===== src/rtl/mips_mem_pkg.sv =====
// mips_mem_pkg: MEM-stage opcodes, FSM state, access decode and byte-enable/alignment helpers shared with the hazard unit
package mips_mem_pkg;
  localparam logic [5:0] OP_LB = 6'h20, OP_LH = 6'h21, OP_LW = 6'h23, OP_LBU = 6'h24,
                         OP_LHU = 6'h25, OP_SB = 6'h28, OP_SH = 6'h29, OP_SW = 6'h2B;
  typedef enum logic [1:0] {ST_IDLE, ST_ACCESS, ST_DONE} mem_state_t;
  typedef enum logic [1:0] {SZ_NONE, SZ_BYTE, SZ_HALF, SZ_WORD} mem_size_t;
  typedef struct packed {
    logic      access;
    logic      load;
    logic      sext;
    mem_size_t size;
  } mem_op_t;
  function automatic mem_op_t op_decode(input logic [5:0] opc);
    mem_op_t d;
    d = '{access: 1'b0, load: 1'b0, sext: 1'b0, size: SZ_NONE};
    case (opc)
      OP_LB:   d = '{access: 1'b1, load: 1'b1, sext: 1'b1, size: SZ_BYTE};
      OP_LH:   d = '{access: 1'b1, load: 1'b1, sext: 1'b1, size: SZ_HALF};
      OP_LW:   d = '{access: 1'b1, load: 1'b1, sext: 1'b0, size: SZ_WORD};
      OP_LBU:  d = '{access: 1'b1, load: 1'b1, sext: 1'b0, size: SZ_BYTE};
      OP_LHU:  d = '{access: 1'b1, load: 1'b1, sext: 1'b0, size: SZ_HALF};
      OP_SB:   d = '{access: 1'b1, load: 1'b0, sext: 1'b0, size: SZ_BYTE};
      OP_SH:   d = '{access: 1'b1, load: 1'b0, sext: 1'b0, size: SZ_HALF};
      OP_SW:   d = '{access: 1'b1, load: 1'b0, sext: 1'b0, size: SZ_WORD};
      default: d = '{access: 1'b0, load: 1'b0, sext: 1'b0, size: SZ_NONE};
    endcase
    return d;
  endfunction
  function automatic logic [3:0] be_gen(input mem_size_t sz, input logic [1:0] a);
    return sz == SZ_BYTE ? 4'b0001 << a :
           sz == SZ_HALF ? (a[1] ? 4'b1100 : 4'b0011) :
           sz == SZ_WORD ? 4'b1111 : 4'b0000;
  endfunction
  function automatic logic misaligned(input mem_size_t sz, input logic [1:0] a);
    return (sz == SZ_HALF && a[0]) || (sz == SZ_WORD && a != 2'b00);
  endfunction
  function automatic logic [31:0] wdata_gen(input mem_size_t sz, input logic [31:0] rt);
    return sz == SZ_BYTE ? {4{rt[7:0]}} : sz == SZ_HALF ? {2{rt[15:0]}} : rt;
  endfunction
endpackage


===== src/rtl/mem_load_align.sv =====
// mem_load_align: selects the addressed byte/half lane of a read word and sign- or zero-extends it
//   word  in  32  raw bus read word
//   lane  in  2   byte address bits [1:0] of the load
//   size  in      access size (byte/half/word)
//   sext  in  1   1 = sign-extend, 0 = zero-extend
//   data  out 32  extended load result
module mem_load_align import mips_mem_pkg::*; (
  input  logic [31:0] word,
  input  logic [1:0]  lane,
  input  mem_size_t   size,
  input  logic        sext,
  output logic [31:0] data
);
  logic [7:0]  b;
  logic [15:0] h;
  always_comb begin
    b = lane == 2'd0 ? word[7:0] : lane == 2'd1 ? word[15:8] : lane == 2'd2 ? word[23:16] : word[31:24];
    h = lane[1] ? word[31:16] : word[15:0];
    data = size == SZ_BYTE ? {{24{sext & b[7]}}, b} :
           size == SZ_HALF ? {{16{sext & h[15]}}, h} :
           size == SZ_WORD ? word : 32'h0;
  end
endmodule


===== src/rtl/mem_access_stage.sv =====
// mem_access_stage: MIPS MEM stage driving the data-memory REQ/ACK bus, stalling the pipeline while an access is outstanding
module mem_access_stage import mips_mem_pkg::*; #(parameter int TIMEOUT_CYCLES = 64) (
  input  logic        CLK,
  input  logic        RESET_N,
  input  logic [5:0]  MEM_Opcode,
  input  logic [31:0] MEM_ALU_RESULT,
  input  logic [31:0] MEM_RT_DATA,
  output logic        DMEM_REQ,
  output logic        DMEM_WE,
  output logic [31:0] DMEM_ADDR,
  output logic [3:0]  DMEM_BE,
  output logic [31:0] DMEM_WDATA,
  input  logic [31:0] DMEM_RDATA,
  input  logic        DMEM_ACK,
  output logic [31:0] MEM_LOAD_DATA,
  output logic        MEM_STALL,
  output logic        MEM_ADDR_ERR,
  output logic        MEM_BUS_ERR
);
  mem_state_t  state;
  mem_op_t     op;
  mem_size_t   size_q;
  logic        ld_q, sext_q, misal, go, tmo;
  logic [1:0]  lane_q;
  logic [31:0] load_q, align_data;
  assign op = op_decode(MEM_Opcode);
  assign misal = misaligned(op.size, MEM_ALU_RESULT[1:0]);
  assign go = state == ST_IDLE && op.access && !misal;
  assign MEM_STALL = RESET_N && (go || state == ST_ACCESS);
  assign MEM_ADDR_ERR = RESET_N && state == ST_IDLE && op.access && misal;
  assign MEM_LOAD_DATA = MEM_ADDR_ERR ? 32'h0 : load_q;
  mem_load_align u_align (
    .word (DMEM_RDATA),
    .lane (lane_q),
    .size (size_q),
    .sext (sext_q),
    .data (align_data)
  );
`ifdef MEM_TIMEOUT_EN
  localparam int CW = $clog2(TIMEOUT_CYCLES + 1);
  logic [CW-1:0] cnt;
  logic          bus_err;
  assign tmo = state == ST_ACCESS && !DMEM_ACK && cnt == CW'(TIMEOUT_CYCLES - 1);
  assign MEM_BUS_ERR = bus_err;
  always_ff @(posedge CLK or negedge RESET_N)
    if (!RESET_N) begin
      cnt <= '0;
      bus_err <= 1'b0;
    end else begin
      cnt <= state == ST_ACCESS ? cnt + 1'b1 : '0;
      bus_err <= tmo;
    end
`else
  assign tmo = 1'b0;
  assign MEM_BUS_ERR = 1'b0;
`endif
  always_ff @(posedge CLK or negedge RESET_N)
    if (!RESET_N) begin
      state <= ST_IDLE;
      DMEM_REQ <= 1'b0;
      DMEM_WE <= 1'b0;
      DMEM_BE <= 4'h0;
      DMEM_ADDR <= 32'h0;
      DMEM_WDATA <= 32'h0;
      load_q <= 32'h0;
      lane_q <= 2'b00;
      ld_q <= 1'b0;
      sext_q <= 1'b0;
      size_q <= SZ_NONE;
    end else
      case (state)
        ST_IDLE:
          if (go) begin
            state <= ST_ACCESS;
            DMEM_REQ <= 1'b1;
            DMEM_WE <= !op.load;
            DMEM_BE <= be_gen(op.size, MEM_ALU_RESULT[1:0]);
            DMEM_ADDR <= {MEM_ALU_RESULT[31:2], 2'b00};
            DMEM_WDATA <= wdata_gen(op.size, MEM_RT_DATA);
            lane_q <= MEM_ALU_RESULT[1:0];
            ld_q <= op.load;
            sext_q <= op.sext;
            size_q <= op.size;
          end else if (MEM_ADDR_ERR)
            load_q <= 32'h0;
        ST_ACCESS:
          if (DMEM_ACK || tmo) begin
            state <= ST_DONE;
            DMEM_REQ <= 1'b0;
            DMEM_WE <= 1'b0;
            DMEM_BE <= 4'h0;
            load_q <= ld_q && !tmo ? align_data : 32'h0;
          end
        default: state <= ST_IDLE;
      endcase
endmodule


===== config.mk =====
export PLATFORM = asap7
export DESIGN_NAME = mem_access_stage
export DESIGN_NICKNAME = d
export VERILOG_FILES = /design/src/rtl/mips_mem_pkg.sv /design/src/rtl/mem_load_align.sv /design/src/rtl/mem_access_stage.sv
export SDC_FILE = /design/constraint.sdc
export NUM_CORES = 1
export LEC_CHECK = 0
export ABC_AREA = 1
export BUFFER_PORTS_ARGS = -buffer_cell BUFx2_ASAP7_75t_R
export CORE_AREA = 1 1 19.6 19.8
export CORNER = BC
export CTS_BUF_LIST = BUFx4_ASAP7_75t_R BUFx8_ASAP7_75t_R
export CTS_CLUSTER_DIAMETER = 20
export DETAILED_ROUTE_END_ITERATION = 16
export DIE_AREA = 0 0 20.6 20.8
export PLACE_DENSITY_LB_ADDON = 0.05
export SLEW_MARGIN = 20
export SYNTH_ARGS = -nofsm -noshare
export SYNTH_HDL_FRONTEND = slang
export SYNTH_SLANG_ARGS = --single-unit

===== constraint.sdc =====
# times in ps, capacitances in fF
create_clock -name CLK -period 295 [get_ports CLK]
set_clock_uncertainty 5 [all_clocks]
set_input_delay 29.5 -clock CLK [delete_from_list [all_inputs] [get_ports CLK]]
set_output_delay 29.5 -clock CLK [all_outputs]
set_load 2 [all_outputs]

Word level (Yosys, flattened, before mapping):

Index checks and enable logic that the tools add are counted.

* register bits after elaboration: 108
* input bits: 105
* output and inout bits: 105
* logic and storage cells: 84

* eq/ne operators: 20
* shifts and indexed selects: 1
* muxes and demuxes: 30
* bitwise operators: 2
* reductions and logical operators: 20

Operators by type and width (count)
* two-way mux 32 bit: 9
* case mux 32 bit (2 select lines): 1
* == test 6 bit, second input constant: 8
* case mux 5 bit (8 select lines): 1
* two-way mux 4 bit: 6
* two-way mux 8 bit: 3
* two-way mux 16 bit: 1
* == test 2 bit, second input constant: 5
* == test 2 x 1 -> 1 bit, second input constant: 4
* logical AND 1 bit: 8
* case mux 4 bit (2 select lines): 1
* inequality test 2 bit, second input constant: 3
* AND reduction 3 bit: 2
* logical NOT 2 bit: 2
* two-way mux 2 bit: 2
* case mux 1 bit (2 select lines): 2
* case mux 2 bit (2 select lines): 1
* AND reduction 2 bit: 2
* nonzero test 2 bit: 2
* << shifter 1 x 2 -> 4 bit, first input constant: 1
* two-way mux 1 bit: 3
* bitwise AND 1 bit: 2
* logical NOT 1 bit: 2
* logical OR 1 bit: 2

Logic depth before layout (Yosys ltp):

Gate-level depths: netlist (run 1).

* depth after elaboration: 9
* mapped depth: 12
* mapped depth without buffers: 11

Modules after synthesis:

A second synthesis (run 1) with hierarchy kept.

* cells, all modules: 919
* area, all modules: 113.972 um^2

Modules (own cells, without submodules)
* mem_access_stage: instances 1, cells an instance 745, area an instance 96.695 um^2, sequential area each 40.941 um^2
* mem_load_align: instances 1, cells an instance 174, area an instance 17.277 um^2, sequential area each 0.000 um^2

Worst setup path after synthesis (run 1):

No wires, ideal clock.

* kind: input-to-output
* start point: input MEM_Opcode[5]
* end point: output MEM_STALL
* arrival time: 209.6 ps
* data required time: 260.5 ps
* setup slack: 50.9 ps
* stages: 11
* path buffers: 3
* cell sequence: INVx2 > NOR2x2 > NAND3x1 > NAND2x1 > NOR2x2 > AOI21x1 > BUFx6f > NOR2x2 > BUFx3 > BUFx3 > OA21x2

* longest elaborated chain between the ends: 9
* elaborated cells on any way between the ends: 19
* classes of those cells: 10 x eq/ne; 1 x mux; 8 x reduce/logical

Ends and longest elaborated chain
* start, declared: RTL line mem_access_stage.sv:5 `input logic [5:0] MEM_Opcode,`
* == test 6 bit: RTL line mips_mem_pkg.sv:16 `case (opc)`
* case mux 5 bit (8 select lines) (*): RTL line mips_mem_pkg.sv:16
* == test 2 bit: RTL line mips_mem_pkg.sv:35 `return (sz == SZ_HALF && a[0]) || (sz == SZ_WORD && a != 2'b00);`
* logical AND 1 bit: RTL line mips_mem_pkg.sv:35
* logical OR 1 bit: RTL line mips_mem_pkg.sv:35
* logical NOT 1 bit: RTL line mem_access_stage.sv:28 `assign go = state == ST_IDLE && op.access && !misal;`
* logical AND 1 bit (*): RTL line mem_access_stage.sv:28
* logical OR 1 bit (*): RTL line mem_access_stage.sv:29 `assign MEM_STALL = RESET_N && (go || state == ST_ACCESS);`
* logical AND 1 bit (*): RTL line mem_access_stage.sv:29
* end, declared: RTL line mem_access_stage.sv:16 `output logic MEM_STALL,`

Every way passes the cells marked *; elsewhere a longest branch is shown, timed or not.

Worst setup path after layout (run 1):

* start point: input MEM_Opcode[5]
* end point: output MEM_LOAD_DATA[11]

* longest elaborated chain between the ends: 7
* elaborated cells on any way between the ends: 17
* classes of those cells: 10 x eq/ne; 2 x mux; 5 x reduce/logical

Ends and longest elaborated chain
* == test 6 bit: RTL line mips_mem_pkg.sv:16
* case mux 5 bit (8 select lines) (*): RTL line mips_mem_pkg.sv:16
* == test 2 bit: RTL line mips_mem_pkg.sv:35
* logical AND 1 bit: RTL line mips_mem_pkg.sv:35
* logical OR 1 bit: RTL line mips_mem_pkg.sv:35
* logical AND 1 bit (*): RTL line mem_access_stage.sv:30 `assign MEM_ADDR_ERR = RESET_N && state == ST_IDLE && op.access && misal;`
* two-way mux 32 bit (*)
* end, declared: RTL line mem_access_stage.sv:15 `output logic [31:0] MEM_LOAD_DATA,`

Marked as above.

==> results of run 1 <==
[layout by cell type (no fill, tap or decap)]
master	synthesis	final
NAND2x1	74	73
INVx5	0	1
CKINVDCx5p33	0	1
TIEHIx1	1	108
DFFASRHQNx1	108	108
INVx1	137	137
OAI21x1	30	30
NAND2x2	1	2
AND4x1	5	5
INVx4	0	2
AO22x1	5	5
NOR2x1	124	124
INVx2	3	3
AOI21x1	151	151
BUFx2	34	343
TIELOx1	1	3
BUFx4	0	10
OA21x2	6	6
AOI22x1	25	25
AND3x1	5	5
NAND3x1	10	10
AOI221x1	2	2
BUFx3	20	24
BUFx6f	4	11
AND2x2	25	25
OAI22x1	5	5
NOR2x2	3	3
AO21x1	75	75
CKINVDCx6p67	0	2
BUFx24	0	2
[layer usage]
layer | vias up | GRT usage [%] | share of wire, %
M1 | 3501 | - | -
M5 | 0 | 2.44 | 4.4
M2 | 4783 | 19.2 | 42
M4 | 105 | 3.01 | 7.4
M3 | 402 | 15.8 | 46
M6 | 0 | 0 | 0
M7 | - | 0 | 0
[metrics by stage]
stage               utilization [%]  setup slack (ps)  hold slack, ps
finish                         41.8              12.4            2.74
global route                   41.8              6.08           0.234
CTS                            41.8              19.9          0.0346
detailed placement             38.3              26.4            33.3
global placement               38.3              26.7            33.0
floorplan                         -              50.9            7.60
[sequential cells by signal, indices dropped and copies added (netlist names)]
name	flops
DMEM_ADDR	30
DMEM_BE	4
DMEM_REQ	1
DMEM_WDATA	32
DMEM_WE	1
lane_q	2
ld_q	1
load_q	32
sext_q	1
size_q	2
state	2
[power by group]
part	switching [W]	internal (W)	leakage, nW	total, W
Clock	0.000213	0.000101	1.30	0.000315
Combinational	0.000805	0.000659	57.7	0.00146
Sequential	0.000166	0.000850	12.5	0.00102
Total	0.00118	0.00161	71.6	0.00279
[worst register-to-register path, stage by stage, from the launching register on]
cell         delay [ps]
DFFASRHQNx1          46
INVx1                19
AND3x1               33
AND2x2               23
OAI21x1              27
BUFx6f               30
AOI21x1              24
NOR2x1               14
AOI21x1              10
[kinds of logic after synthesis]
kind of cell | count (synthesis)
buffers and inverters | 198
DFF | 108
and+or+nand+nor | 247
AOI/OAI and AO/OA | 299
other | 2
[how the worst max path moves through the flow]
stage	from	endpoint	cells past startpoint
after floorplan	MEM_Opcode[5]	MEM_STALL	11
after CTS	state[1]	MEM_LOAD_DATA[12]	6
final	MEM_Opcode[5]	MEM_LOAD_DATA[11]	10
after global routing	state[1]	MEM_LOAD_DATA[12]	6
after global placement	MEM_Opcode[5]	load_q[11]	12
after detailed placement	MEM_Opcode[5]	load_q[14]	12
[what timing repair did]
action / CTS / global route
hold buffers: 137 / 0
setup buffers: 0 / 0
hold endpoints to repair: 83 / 0
[cells in the mapped netlist]
master       count  area (µm²)
AO22x1           5       0.656
NAND2x2          1       0.146
AOI221x1         2       0.408
OA21x2           6       0.612
INVx1          137        5.99
OAI21x1         30        3.50
BUFx6f           4       0.583
AOI21x1        151        17.6
AND4x1           5       0.510
TIEHIx1          1      0.0437
AND2x2          25        2.19
BUFx3           20        1.75
NOR2x2           3       0.437
AOI22x1         25        3.65
INVx2            3       0.175
AO21x1          75        6.56
AND3x1           5       0.437
DFFASRHQNx1    108        40.9
NAND2x1         74        6.47
OAI22x1          5       0.729
BUFx2           34        2.48
TIELOx1          1      0.0437
NOR2x1         124        10.8
NAND3x1         10        1.60
[final cells by class]
cell class	count	area [µm²]
clock buffer	10	1.02
clock inverter	6	1.30
fill	1908	201
inverter	140	6.17
multi-input combinational	546	56.4
sequential	108	40.9
tap	138	4.02
tie	111	4.86
timing repair buffer	380	29.6
==> impl_metrics.prom, run 1 <==
# TYPE chip_impl_metric gauge
chip_impl_info{name="r2r_end",value="load_q[10]"} 1
chip_impl_info{name="critPathSlowestCell",value="BUFx24"} 1
chip_impl_metric{name="route.m4.wl",unit="µm"} 212
chip_impl_metric{name="detail_route.wirelength.m2",unit="µm"} 1210
chip_impl_metric{name="yosysWarnings",unit=""} 1
chip_impl_metric{name="fp.dieArea",unit="µm²"} 428
chip_impl_metric{name="stdcell_area",unit="µm²"} 144
chip_impl_info{name="timing_worst_setup_path_type",value="input port to output port"} 1
chip_impl_metric{name="synthSimpleGateAreaFrac",unit="%"} 20.9
chip_impl_metric{name="via_count",unit=""} 8791
chip_impl_metric{name="compound_cell_area_share_of_the_yosys_netlist",unit="%"} 31.1
chip_impl_metric{name="diodes",unit=""} 0
chip_impl_metric{name="syn-mean-instance-area",unit="µm²"} 0.127
chip_impl_metric{name="vdd.ir_drop.worst",unit="mV"} 4.12
chip_impl_metric{name="clock_insertion_delay_at_the_later_pin_of_the_skew_report",unit="ps"} 52
chip_impl_info{name="worst_hold_path.endpoint",value="load_q[31]"} 1
chip_impl_metric{name="placementRows",unit=""} 69
chip_impl_metric{name="detail-route-antenna-nets",unit=""} 0
chip_impl_metric{name="yosys.cell_types.count",unit=""} 24
chip_impl_metric{name="area_growth",unit="%"} 33.2
chip_impl_metric{name="final.min_clock_period",unit="ps"} 283
chip_impl_info{name="timing.critical_path.max_delay_family",value="simple AND/OR/NAND/NOR gates"} 1
chip_impl_metric{name="max_slew.worst_pin.slew",unit="ps"} 142
chip_impl_metric{name="m3WireLength",unit="µm"} 1320
chip_impl_metric{name="setup-violations-final",unit=""} 0
chip_impl_metric{name="wirelength",unit="µm"} 2870
chip_impl_metric{name="chipWidth",unit="µm"} 20.6
chip_impl_metric{name="tritoncts.num_buffers",unit=""} 9
chip_impl_metric{name="reg2reg_slack",unit="ps"} 51
chip_impl_info{name="worst_path_cell_trace",value="BUFx2, INVx2, NOR2x2, NAND3x1, NAND2x1, NOR2x2, AOI21x1, BUFx24, AOI21x1, BUFx2"} 1
chip_impl_metric{name="proportion_of_layout_cells_with_a_drive_suffix_above_1",unit="%"} 33.4
chip_impl_metric{name="achievable-frequency",unit="MHz"} 3540
chip_impl_metric{name="timing_max_transition_violations_final",unit=""} 0
chip_impl_metric{name="start_util",unit="%"} 31.4
chip_impl_metric{name="fin_tns_setup",unit="ps"} 0
chip_impl_metric{name="power_density",unit="nW/µm²"} 19400
chip_impl_metric{name="fp.dieH",unit="µm"} 20.8
chip_impl_metric{name="arrival_time_worst_endpoint",unit="ps"} 248
chip_impl_metric{name="post_drt_via_cell_ratio",unit=""} 6.11
chip_impl_metric{name="cts_resized",unit=""} 0
chip_impl_metric{name="maxCapViolations",unit=""} 0
chip_impl_metric{name="cp_slowest_stage_delay",unit="ps"} 26
chip_impl_metric{name="yosys.area_share.xor_xnor",unit="%"} 0
chip_impl_metric{name="place.gp.congestion",unit=""} 0.567
chip_impl_metric{name="post_synth_instance_area",unit="µm²"} 108
chip_impl_metric{name="hold_depth",unit=""} 5
chip_impl_metric{name="ios",unit=""} 210
chip_impl_metric{name="timing.critical_path.required",unit="ps"} 261
chip_impl_metric{name="hold_viol_final",unit=""} 0
chip_impl_metric{name="placed_cell_area",unit="µm²"} 132
chip_impl_metric{name="overflow",unit=""} 0
chip_impl_metric{name="fin_cells",unit=""} 1439
chip_impl_metric{name="ys_seq_elements",unit=""} 108
chip_impl_metric{name="grt_max_degree",unit=""} 69
chip_impl_info{name="rsz_0062_raised_after_global_routing",value="no"} 1
chip_impl_metric{name="clkTransAtPathRegs",unit="ps"} 25
chip_impl_metric{name="path_buf_inv",unit=""} 4
chip_impl_info{name="cts-root-buf",value="BUFx4"} 1
chip_impl_metric{name="number_of_i_o_port_buffers",unit=""} 206
chip_impl_metric{name="worst_slew_margin_rel",unit="%"} 55.6
chip_impl_metric{name="reg2regPathDepth",unit=""} 8
chip_impl_info{name="critical_path.startpoint_type",value="input port"} 1
chip_impl_info{name="status",value="finished clean"} 1
chip_impl_metric{name="cts_buffer_depth",unit=""} 2
chip_impl_metric{name="final.period_utilization",unit="%"} 95.8
chip_impl_metric{name="initialDrtViolationCount",unit=""} 123
chip_impl_metric{name="cts.htree.levels",unit=""} 3
chip_impl_metric{name="vias_in_the_first_global_route",unit=""} 8471
chip_impl_info{name="timing.hold.worst.start",value="DMEM_RDATA[31]"} 1
chip_impl_info{name="tritoncts",value="done"} 1
chip_impl_metric{name="netlist_instances",unit=""} 854
chip_impl_metric{name="worst-path-max-fanout",unit=""} 31
chip_impl_metric{name="place_hpwl",unit="µm"} 2200
chip_impl_metric{name="synth_fa_ha_area_share",unit="%"} 0
chip_impl_info{name="synth_comb_area_leader",value="compound AO/OA/AOI/OAI gates"} 1
chip_impl_metric{name="p_leak",unit="nW"} 71.6
chip_impl_metric{name="layout.nets",unit=""} 1401
chip_impl_metric{name="post_drt_wl_per_cell",unit="µm"} 2.00
chip_impl_info{name="rr_startpoint",value="lane_q[0]"} 1
chip_impl_metric{name="core_area",unit="µm²"} 345
chip_impl_metric{name="dpl.cell_count",unit=""} 1286
chip_impl_metric{name="drc",unit=""} 0
chip_impl_metric{name="clock_tree_sinks",unit=""} 108
chip_impl_metric{name="globalRouteTotalUtil",unit="%"} 8.25
chip_impl_metric{name="total_power",unit="W"} 0.00279
chip_impl_info{name="holdCritPathClass",value="input port to flop"} 1
chip_impl_metric{name="grt_pass1_wl",unit="µm"} 4480
chip_impl_info{name="critical_path.endpoint_type",value="output port"} 1
chip_impl_metric{name="drt_pre_antenna_iters",unit=""} 4
chip_impl_metric{name="yosysSeqAreaShare",unit="%"} 37.8
(Power assumes the default switching activity.)
==> run 2, diff against run 1 <==
--- a/config.mk
+++ b/config.mk
@@ -5,14 +5,13 @@
 export SDC_FILE = /design/constraint.sdc
 export NUM_CORES = 1
 export LEC_CHECK = 0
-export ABC_AREA = 1
 export BUFFER_PORTS_ARGS = -buffer_cell BUFx2_ASAP7_75t_R
-export CORE_AREA = 1 1 19.6 19.8
+export CORE_AREA = 1 1 17.6 17.8
 export CORNER = BC
 export CTS_BUF_LIST = BUFx4_ASAP7_75t_R BUFx8_ASAP7_75t_R
 export CTS_CLUSTER_DIAMETER = 20
 export DETAILED_ROUTE_END_ITERATION = 16
-export DIE_AREA = 0 0 20.6 20.8
+export DIE_AREA = 0 0 18.6 18.8
 export PLACE_DENSITY_LB_ADDON = 0.05
 export SLEW_MARGIN = 20
 export SYNTH_ARGS = -nofsm -noshare
==> run 2 against run 1 <==
- utilization up 0.91 points
- die area down 18%
- power down 44%
- routed wire length down 19%
- non-clock buffer count down 71
- sequential share of layout area up 6.8 points
- clock power down 3%
- maximum frequency up 5.2%
- final cell count down 20%
- largest cell class is now flip-flops and latches
- design area down 19%
- first-iteration DRC count down 4.1%
==> impl_metrics.prom, run 2 <==
# TYPE chip_impl_metric gauge
chip_impl_metric{name="hold_viol_final",unit=""} 0
chip_impl_info{name="critical_path.endpoint_type",value="output port"} 1
chip_impl_metric{name="arrival_time_worst_endpoint",unit="ps"} 234
chip_impl_metric{name="max_slew.worst_pin.slew",unit="ps"} 180
chip_impl_metric{name="start_util",unit="%"} 31.8
chip_impl_metric{name="drt_pre_antenna_iters",unit=""} 3
chip_impl_metric{name="initialDrtViolationCount",unit=""} 118
chip_impl_info{name="timing.hold.worst.start",value="DMEM_ACK"} 1
chip_impl_info{name="timing_worst_setup_path_type",value="flop to output port"} 1
chip_impl_metric{name="clock_insertion_delay_at_the_later_pin_of_the_skew_report",unit="ps"} 51
chip_impl_info{name="cts-root-buf",value="BUFx4"} 1
chip_impl_metric{name="post_drt_wl_per_cell",unit="µm"} 2.02
chip_impl_metric{name="post_drt_via_cell_ratio",unit=""} 6.26
chip_impl_info{name="commonest_non_fill_non_tap_cell_in_the_layout",value="BUFx2"} 1
chip_impl_metric{name="layout.nets",unit=""} 1125
chip_impl_metric{name="power_density",unit="nW/µm²"} 13500
chip_impl_metric{name="tritoncts.num_buffers",unit=""} 9
chip_impl_metric{name="fillCellCount",unit=""} 1511
chip_impl_metric{name="vias_in_the_first_global_route",unit=""} 6947
chip_impl_metric{name="total_power",unit="W"} 0.00157
chip_impl_metric{name="clock_tree_sinks",unit=""} 108
chip_impl_metric{name="overflow",unit=""} 0
chip_impl_metric{name="core_area",unit="µm²"} 272
chip_impl_metric{name="maxCapViolations",unit=""} 0
chip_impl_metric{name="netlist_instances",unit=""} 635
chip_impl_info{name="yosys.cell_count.top_type",value="INVx1"} 1
chip_impl_metric{name="p_leak",unit="nW"} 58.3
chip_impl_metric{name="place.gp.congestion",unit=""} 0.546
chip_impl_metric{name="fp.dieH",unit="µm"} 18.8
chip_impl_metric{name="clkTransAtPathRegs",unit="ps"} 23
chip_impl_metric{name="detail-route-antenna-nets",unit=""} 0
chip_impl_metric{name="placed_cell_area",unit="µm²"} 108
chip_impl_info{name="tritoncts",value="done"} 1
chip_impl_info{name="yosys.area.top_type",value="DFFASRHQNx1"} 1
chip_impl_info{name="holdCritPathClass",value="input port to flop"} 1
chip_impl_metric{name="ios",unit=""} 210
chip_impl_info{name="rsz_0062_raised_after_global_routing",value="no"} 1
chip_impl_metric{name="grt_max_degree",unit=""} 110
chip_impl_info{name="rr_startpoint",value="size_q[1]"} 1
chip_impl_metric{name="place_hpwl",unit="µm"} 1760
chip_impl_metric{name="asyncSetResetFlopFracSynth",unit="%"} 100
chip_impl_metric{name="footprint_of_the_multi_input_gates",unit="µm²"} 36.8
chip_impl_info{name="synth_top_cells_by_count",value="INVx1 (114), DFFASRHQNx1 (108), AO21x1 (96)"} 1
chip_impl_metric{name="globalRouteTotalUtil",unit="%"} 8.03
chip_impl_metric{name="timing_max_transition_violations_final",unit=""} 0
chip_impl_metric{name="fp.dieArea",unit="µm²"} 350
chip_impl_metric{name="seqCellArea",unit="µm²"} 40.9
chip_impl_metric{name="post_synth_instance_area",unit="µm²"} 86.6
chip_impl_metric{name="final.period_utilization",unit="%"} 91.1
chip_impl_metric{name="cts_buffer_depth",unit=""} 2
chip_impl_info{name="critical_path.startpoint_type",value="flop"} 1
chip_impl_metric{name="via_count",unit=""} 7179
chip_impl_metric{name="setup-violations-final",unit=""} 0
chip_impl_info{name="status",value="finished clean"} 1
chip_impl_metric{name="placementRows",unit=""} 61
chip_impl_info{name="worstSetupStartpoint",value="state[1]"} 1
chip_impl_metric{name="drc",unit=""} 0
chip_impl_metric{name="yosys.cell_types.count",unit=""} 28
chip_impl_metric{name="timing.critical_path.required",unit="ps"} 261
chip_impl_metric{name="diodes",unit=""} 0
chip_impl_info{name="synth_top_flop_cell",value="DFFASRHQNx1"} 1
chip_impl_metric{name="stdcell_area",unit="µm²"} 116
chip_impl_metric{name="fin_tns_setup",unit="ps"} 0
chip_impl_metric{name="yosysWarnings",unit=""} 1
chip_impl_metric{name="grt_pass1_wl",unit="µm"} 3550
chip_impl_metric{name="vdd.ir_drop.worst",unit="mV"} 5.05
chip_impl_metric{name="cts_resized",unit=""} 0
chip_impl_metric{name="wirelength",unit="µm"} 2320
chip_impl_metric{name="yosysTopAreaCellShare",unit="%"} 47.2
chip_impl_metric{name="number_of_i_o_port_buffers",unit=""} 206
chip_impl_metric{name="worst-path-max-fanout",unit=""} 22
chip_impl_info{name="top_regs",value="DMEM_WDATA: 32 flops, load_q: 32 flops, DMEM_ADDR: 30 flops"} 1
chip_impl_metric{name="achievable-frequency",unit="MHz"} 3720
chip_impl_metric{name="proportion_of_layout_cells_with_a_drive_suffix_above_1",unit="%"} 44.3
chip_impl_metric{name="ys_seq_elements",unit=""} 108
chip_impl_metric{name="cts.htree.levels",unit=""} 3
chip_impl_info{name="synth_area_leaders",value="DFFASRHQNx1 (47%), AO21x1 (9.7%), AND2x2 (5.9%)"} 1
chip_impl_metric{name="syn-mean-instance-area",unit="µm²"} 0.136
chip_impl_metric{name="area_growth",unit="%"} 34.2
chip_impl_metric{name="worst_slew_margin_rel",unit="%"} 43.8
chip_impl_metric{name="chipWidth",unit="µm"} 18.6
chip_impl_info{name="layout_common_cells",value="BUFx2 (295), INVx1 (114), DFFASRHQNx1 (108), TIEHIx1 (108), AO21x1 (95)"} 1
chip_impl_metric{name="yosysSeqAreaShare",unit="%"} 47.2
chip_impl_metric{name="final.min_clock_period",unit="ps"} 269
run 2: cell count changes in the layout (fill, tap and decap cells not counted), moves of 17 or more:
cell	change
AND2x2	+33
AO21x1	+20
AOI21x1	-140
BUFx2	-48
INVx1	-23
NAND2x1	-59
NOR2x1	-89
OA211x2	+17
OA21x2	+35
OAI21x1	-25
OAI22x1	+17
run 2: per-stage QoR:
| step | hold WS, ps | setup WS (ps) | util, % | cells |
|---|---|---|---|---|
| 5_1_grt | 1.15 | 10.8 | 42.7 | 1147 |
| 3_5_place_dp | 34.4 | 36.2 | 39.6 | 1042 |
| 6_report | 3.63 | 26.2 | 42.7 | 1147 |
| 4_1_cts | 0.0549 | 23.8 | 42.6 | 1141 |
| 2_1_floorplan | 7.60 | 77.1 | - | 744 |
| 3_3_place_gp | 34.4 | 40.9 | 39.6 | 1042 |
run 2: what timing repair did:
action,CTS,global route
hold buffers,83,6
endpoints found under the hold margin,75,19
setup buffers,0,0
run 2: path summary, 6_finish.rpt:
| check | end | slack (ps) | cells after the start |
|---|---|---|---|
| max | MEM_LOAD_DATA[28] | 26 | 6 |
| max reg2reg | load_q[21] | 54 | 6 |
| max in group asynchronous | load_q[14] | 216 | 3 |
| min | state[1] | 4 | 3 |
| min in group asynchronous | DMEM_WDATA[0] | 11 | 3 |
| min reg2reg | DMEM_REQ | 35 | 1 |
run 2: final cells by class:
class / count / area share [%]
Clock buffer: 10 / 0.878
Timing Repair Buffer: 309 / 19.8
Inverter: 114 / 4.29
Tie cell: 111 / 4.18
Sequential cell: 108 / 35.2
Multi-Input combinational cell: 367 / 31.7
Clock inverter: 6 / 0.928
Tap cell: 122 / 3.06
run 2: cells by family after synthesis:
family	count (synthesis)	share of synthesized area, %
buffers and inverters	158	10.2
other	2	0.101
AO/OA/AOI/OAI	221	27.4
AND/OR/NAND/NOR	146	15.1
flip-flops	108	47.2
run 2: critical path: stages (launching register included):
cell         delay [ps]
DFFASRHQNx1          59
NAND2x1              16
NOR3x1               12
AND4x1               33
BUFx6f               23
NOR2x1               12
BUFx2                17
run 2: per-layer routing:
layer	track usage [%]	wire length [µm]	share of wire (%)
M2	17.8	911	39
M3	16.2	1100	47
M4	2.96	196	8.4
M5	2.57	111	4.8
M6	0	0	0
M7	0	0	0
run 2: power breakdown:
part           leakage [nW]  internal (W)  switching [W]
Sequential             11.9      0.000588      0.0000621
Clock                  1.29      0.000101       0.000206
Combinational          45.1      0.000299       0.000315
==> run 3, diff against run 2 <==
--- a/config.mk
+++ b/config.mk
@@ -6,12 +6,12 @@
 export NUM_CORES = 1
 export LEC_CHECK = 0
 export BUFFER_PORTS_ARGS = -buffer_cell BUFx2_ASAP7_75t_R
-export CORE_AREA = 1 1 17.6 17.8
+export CORE_AREA = 1 1 20.2 15.6
 export CORNER = BC
 export CTS_BUF_LIST = BUFx4_ASAP7_75t_R BUFx8_ASAP7_75t_R
 export CTS_CLUSTER_DIAMETER = 20
 export DETAILED_ROUTE_END_ITERATION = 16
-export DIE_AREA = 0 0 18.6 18.8
+export DIE_AREA = 0 0 21.2 16.6
 export PLACE_DENSITY_LB_ADDON = 0.05
 export SLEW_MARGIN = 20
 export SYNTH_ARGS = -nofsm -noshare
==> run 3 against run 2 <==
- register-to-register slack gained 13 ps
- critical path depth is the same
- combinational power grew 2%
- largest cell class unchanged
- count of clock-buffer cells in the layout shrank 1
- critical endpoint is now MEM_STALL
- utilization shrank 0.52 points
- final cell count shrank 1.0%
- global-route usage is essentially flat
==> impl_metrics.prom, run 3 (synthesis gave the netlist of run 2 again) <==
# TYPE chip_impl_metric gauge
chip_impl_info{name="layout_common_cells",value="BUFx2 (296), INVx1 (114), DFFASRHQNx1 (108), TIEHIx1 (108), AO21x1 (95)"} 1
chip_impl_metric{name="cts_resized",unit=""} 0
chip_impl_info{name="critPathSlowestCell",value="DFFASRHQNx1"} 1
chip_impl_metric{name="worst-path-max-fanout",unit=""} 27
chip_impl_metric{name="tritoncts.num_buffers",unit=""} 9
chip_impl_metric{name="via_count",unit=""} 7101
chip_impl_metric{name="core_area",unit="µm²"} 274
chip_impl_metric{name="achievable-frequency",unit="MHz"} 3560
chip_impl_info{name="cts-root-buf",value="BUFx4"} 1
chip_impl_metric{name="chipWidth",unit="µm"} 21.2
chip_impl_metric{name="proportion_of_layout_cells_with_a_drive_suffix_above_1",unit="%"} 44.5
chip_impl_metric{name="hold_buffers",unit=""} 87
chip_impl_metric{name="post_drt_via_cell_ratio",unit=""} 6.26
chip_impl_info{name="worst_path_cell_trace",value="NAND2x1, OR3x1, AOI21x1, BUFx3, OA21x2, BUFx2"} 1
chip_impl_metric{name="seqCellArea",unit="µm²"} 40.9
chip_impl_metric{name="power.switching_fraction",unit="%"} 37.1
chip_impl_metric{name="switching_power_summed_over_all_nets",unit="W"} 0.000579
chip_impl_metric{name="timing.critical_path.required",unit="ps"} 261
chip_impl_metric{name="clock_insertion_delay_at_the_later_pin_of_the_skew_report",unit="ps"} 52
chip_impl_metric{name="cts.htree.levels",unit=""} 3
chip_impl_metric{name="timing_max_transition_violations_final",unit=""} 0
chip_impl_metric{name="number_of_i_o_port_buffers",unit=""} 206
chip_impl_metric{name="vias_in_the_first_global_route",unit=""} 6960
chip_impl_info{name="r2r_end",value="DMEM_ADDR[24]"} 1
chip_impl_info{name="timing.hold.worst.start",value="MEM_RT_DATA[28]"} 1
chip_impl_metric{name="grt_pass1_wl",unit="µm"} 3610
chip_impl_metric{name="wirelength",unit="µm"} 2320
chip_impl_metric{name="overflow",unit=""} 0
chip_impl_metric{name="reg2regPathDepth",unit=""} 6
chip_impl_metric{name="cp_slowest_stage_delay",unit="ps"} 61
chip_impl_metric{name="globalRouteTotalUtil",unit="%"} 8.05
chip_impl_info{name="holdCritPathClass",value="input port to flop"} 1
chip_impl_metric{name="drc",unit=""} 0
chip_impl_metric{name="fillCellCount",unit=""} 1484
chip_impl_metric{name="drt_pre_antenna_iters",unit=""} 3
chip_impl_metric{name="vdd.ir_drop.worst",unit="mV"} 2.88
chip_impl_metric{name="internal_power",unit="W"} 0.000980
chip_impl_metric{name="place_worst_setup_slack",unit="ps"} 31.3
chip_impl_metric{name="final.min_clock_period",unit="ps"} 281
chip_impl_metric{name="clock_tree_sinks",unit=""} 108
chip_impl_metric{name="worst_slew_margin_rel",unit="%"} 50.8
chip_impl_metric{name="hold_viol_final",unit=""} 0
chip_impl_metric{name="initialDrtViolationCount",unit=""} 146
chip_impl_info{name="rsz_0062_raised_after_global_routing",value="no"} 1
chip_impl_metric{name="min_setup_slack_post_route",unit="ps"} 14.1
chip_impl_metric{name="power_density",unit="nW/µm²"} 13500
chip_impl_metric{name="fp.dieH",unit="µm"} 16.6
chip_impl_info{name="top_regs",value="DMEM_WDATA: 32 flops, load_q: 32 flops, DMEM_ADDR: 30 flops"} 1
chip_impl_info{name="timing_worst_setup_path_type",value="flop to output port"} 1
chip_impl_metric{name="fp.dieArea",unit="µm²"} 352
chip_impl_metric{name="cts_post_setup_buffers_inserted",unit=""} 0
chip_impl_metric{name="final.period_utilization",unit="%"} 95.2
chip_impl_info{name="critical_path.startpoint_type",value="flop"} 1
chip_impl_info{name="status",value="finished clean"} 1
chip_impl_metric{name="diodes",unit=""} 0
chip_impl_metric{name="detail-route-antenna-nets",unit=""} 0
chip_impl_metric{name="max_slew.worst_pin.slew",unit="ps"} 157
chip_impl_metric{name="pwr-share-comb",unit="%"} 40.0
chip_impl_metric{name="place_hpwl",unit="µm"} 1770
chip_impl_metric{name="arrival_time_worst_endpoint",unit="ps"} 246
chip_impl_metric{name="placementRows",unit=""} 53
chip_impl_metric{name="post_drt_wl_per_cell",unit="µm"} 2.05
chip_impl_info{name="worstSetupStartpoint",value="state[1]"} 1
chip_impl_info{name="timing.critical_path.max_delay_family",value="flip-flops"} 1
chip_impl_metric{name="footprint_of_the_multi_input_gates",unit="µm²"} 36.8
chip_impl_metric{name="setup-violations-final",unit=""} 0
chip_impl_metric{name="p_leak",unit="nW"} 58.5
chip_impl_metric{name="fin_tns_setup",unit="ps"} 0
chip_impl_info{name="tritoncts",value="done"} 1
chip_impl_metric{name="clkPwrFrac",unit="%"} 18.6
chip_impl_metric{name="place.gp.congestion",unit=""} 0.575
chip_impl_metric{name="clkTransAtPathRegs",unit="ps"} 25
chip_impl_info{name="commonest_non_fill_non_tap_cell_in_the_layout",value="BUFx2"} 1
chip_impl_info{name="rr_startpoint",value="state[1]"} 1
chip_impl_metric{name="grt_max_degree",unit=""} 109
chip_impl_metric{name="reg2reg_slack",unit="ps"} 67
chip_impl_info{name="critical_path.endpoint_type",value="output port"} 1
chip_impl_metric{name="area_growth",unit="%"} 33.6
chip_impl_metric{name="seq_power_share",unit="%"} 41.4
chip_impl_metric{name="ios",unit=""} 210
chip_impl_metric{name="cts_buffer_depth",unit=""} 2
chip_impl_metric{name="hold_depth",unit=""} 3
chip_impl_metric{name="path_buf_inv",unit=""} 2
chip_impl_metric{name="start_util",unit="%"} 31.6
chip_impl_metric{name="layout.nets",unit=""} 1129
chip_impl_info{name="worst_hold_path.endpoint",value="DMEM_WDATA[28]"} 1
chip_impl_metric{name="maxCapViolations",unit=""} 0
## run 3: tightest hold or removal path, delay by kind of cell
| kind | cells | cell delay, ps |
|---|---|---|
| buf+inv | 1 | 11 |
| compound gates | 2 | 34 |
## run 3: cell type report
class / instances / area share, %
clock buffers: 9 / 0.793
tie cells: 111 / 4.19
well taps: 106 / 2.67
multi-input cells: 367 / 31.8
inverters: 114 / 4.31
repair buffers: 313 / 20.2
flip-flops and latches: 108 / 35.4
clock inverters: 7 / 0.705
## run 3: layer usage
metal | routed length [µm] | up-vias | track usage, %
M1 | - | 2750 | -
M2 | 980 | 3825 | 18.6
M3 | 1020 | 392 | 14.6
M4 | 196 | 134 | 3.46
M5 | 130 | 0 | 3.02
M6 | 0 | 0 | 0
M7 | 0 | - | 0
## run 3: worst max path at each step
stage | to | slack, ps | cells past startpoint
2_1_floorplan | MEM_LOAD_DATA[14] | 77 | 8
3_3_place_gp | MEM_LOAD_DATA[20] | 35 | 8
3_5_place_dp | MEM_LOAD_DATA[2] | 31 | 8
4_1_cts | MEM_STALL | 13 | 6
5_1_grt | MEM_STALL | 3 | 6
6_report | MEM_STALL | 14 | 6
## run 3: power by group through the flow
| stage | sequential (W) | clock [W] | combinational [W] |
|---|---|---|---|
| global route | 0.000652 | 0.000315 | 0.000657 |
| floorplan | 0.000653 | 0 | 0.000388 |
| detailed placement | 0.000660 | 0 | 0.000598 |
| global placement | 0.000660 | 0 | 0.000598 |
| finish | 0.000645 | 0.000291 | 0.000624 |
| CTS | 0.000646 | 0.000301 | 0.000629 |
## run 3: stage by stage
step,area (µm²),std cells,power [W],util [%],hold WS (ps)
after detailed placement,107,1029,0.00126,39.2,34.2
after global routing,116,1135,0.00162,42.2,0.796
after floorplan,91.4,744,0.00104,-,7.60
after CTS,116,1132,0.00158,42.1,0.0133
final,116,1135,0.00156,42.2,3.66
after global placement,107,1029,0.00126,39.2,33.9
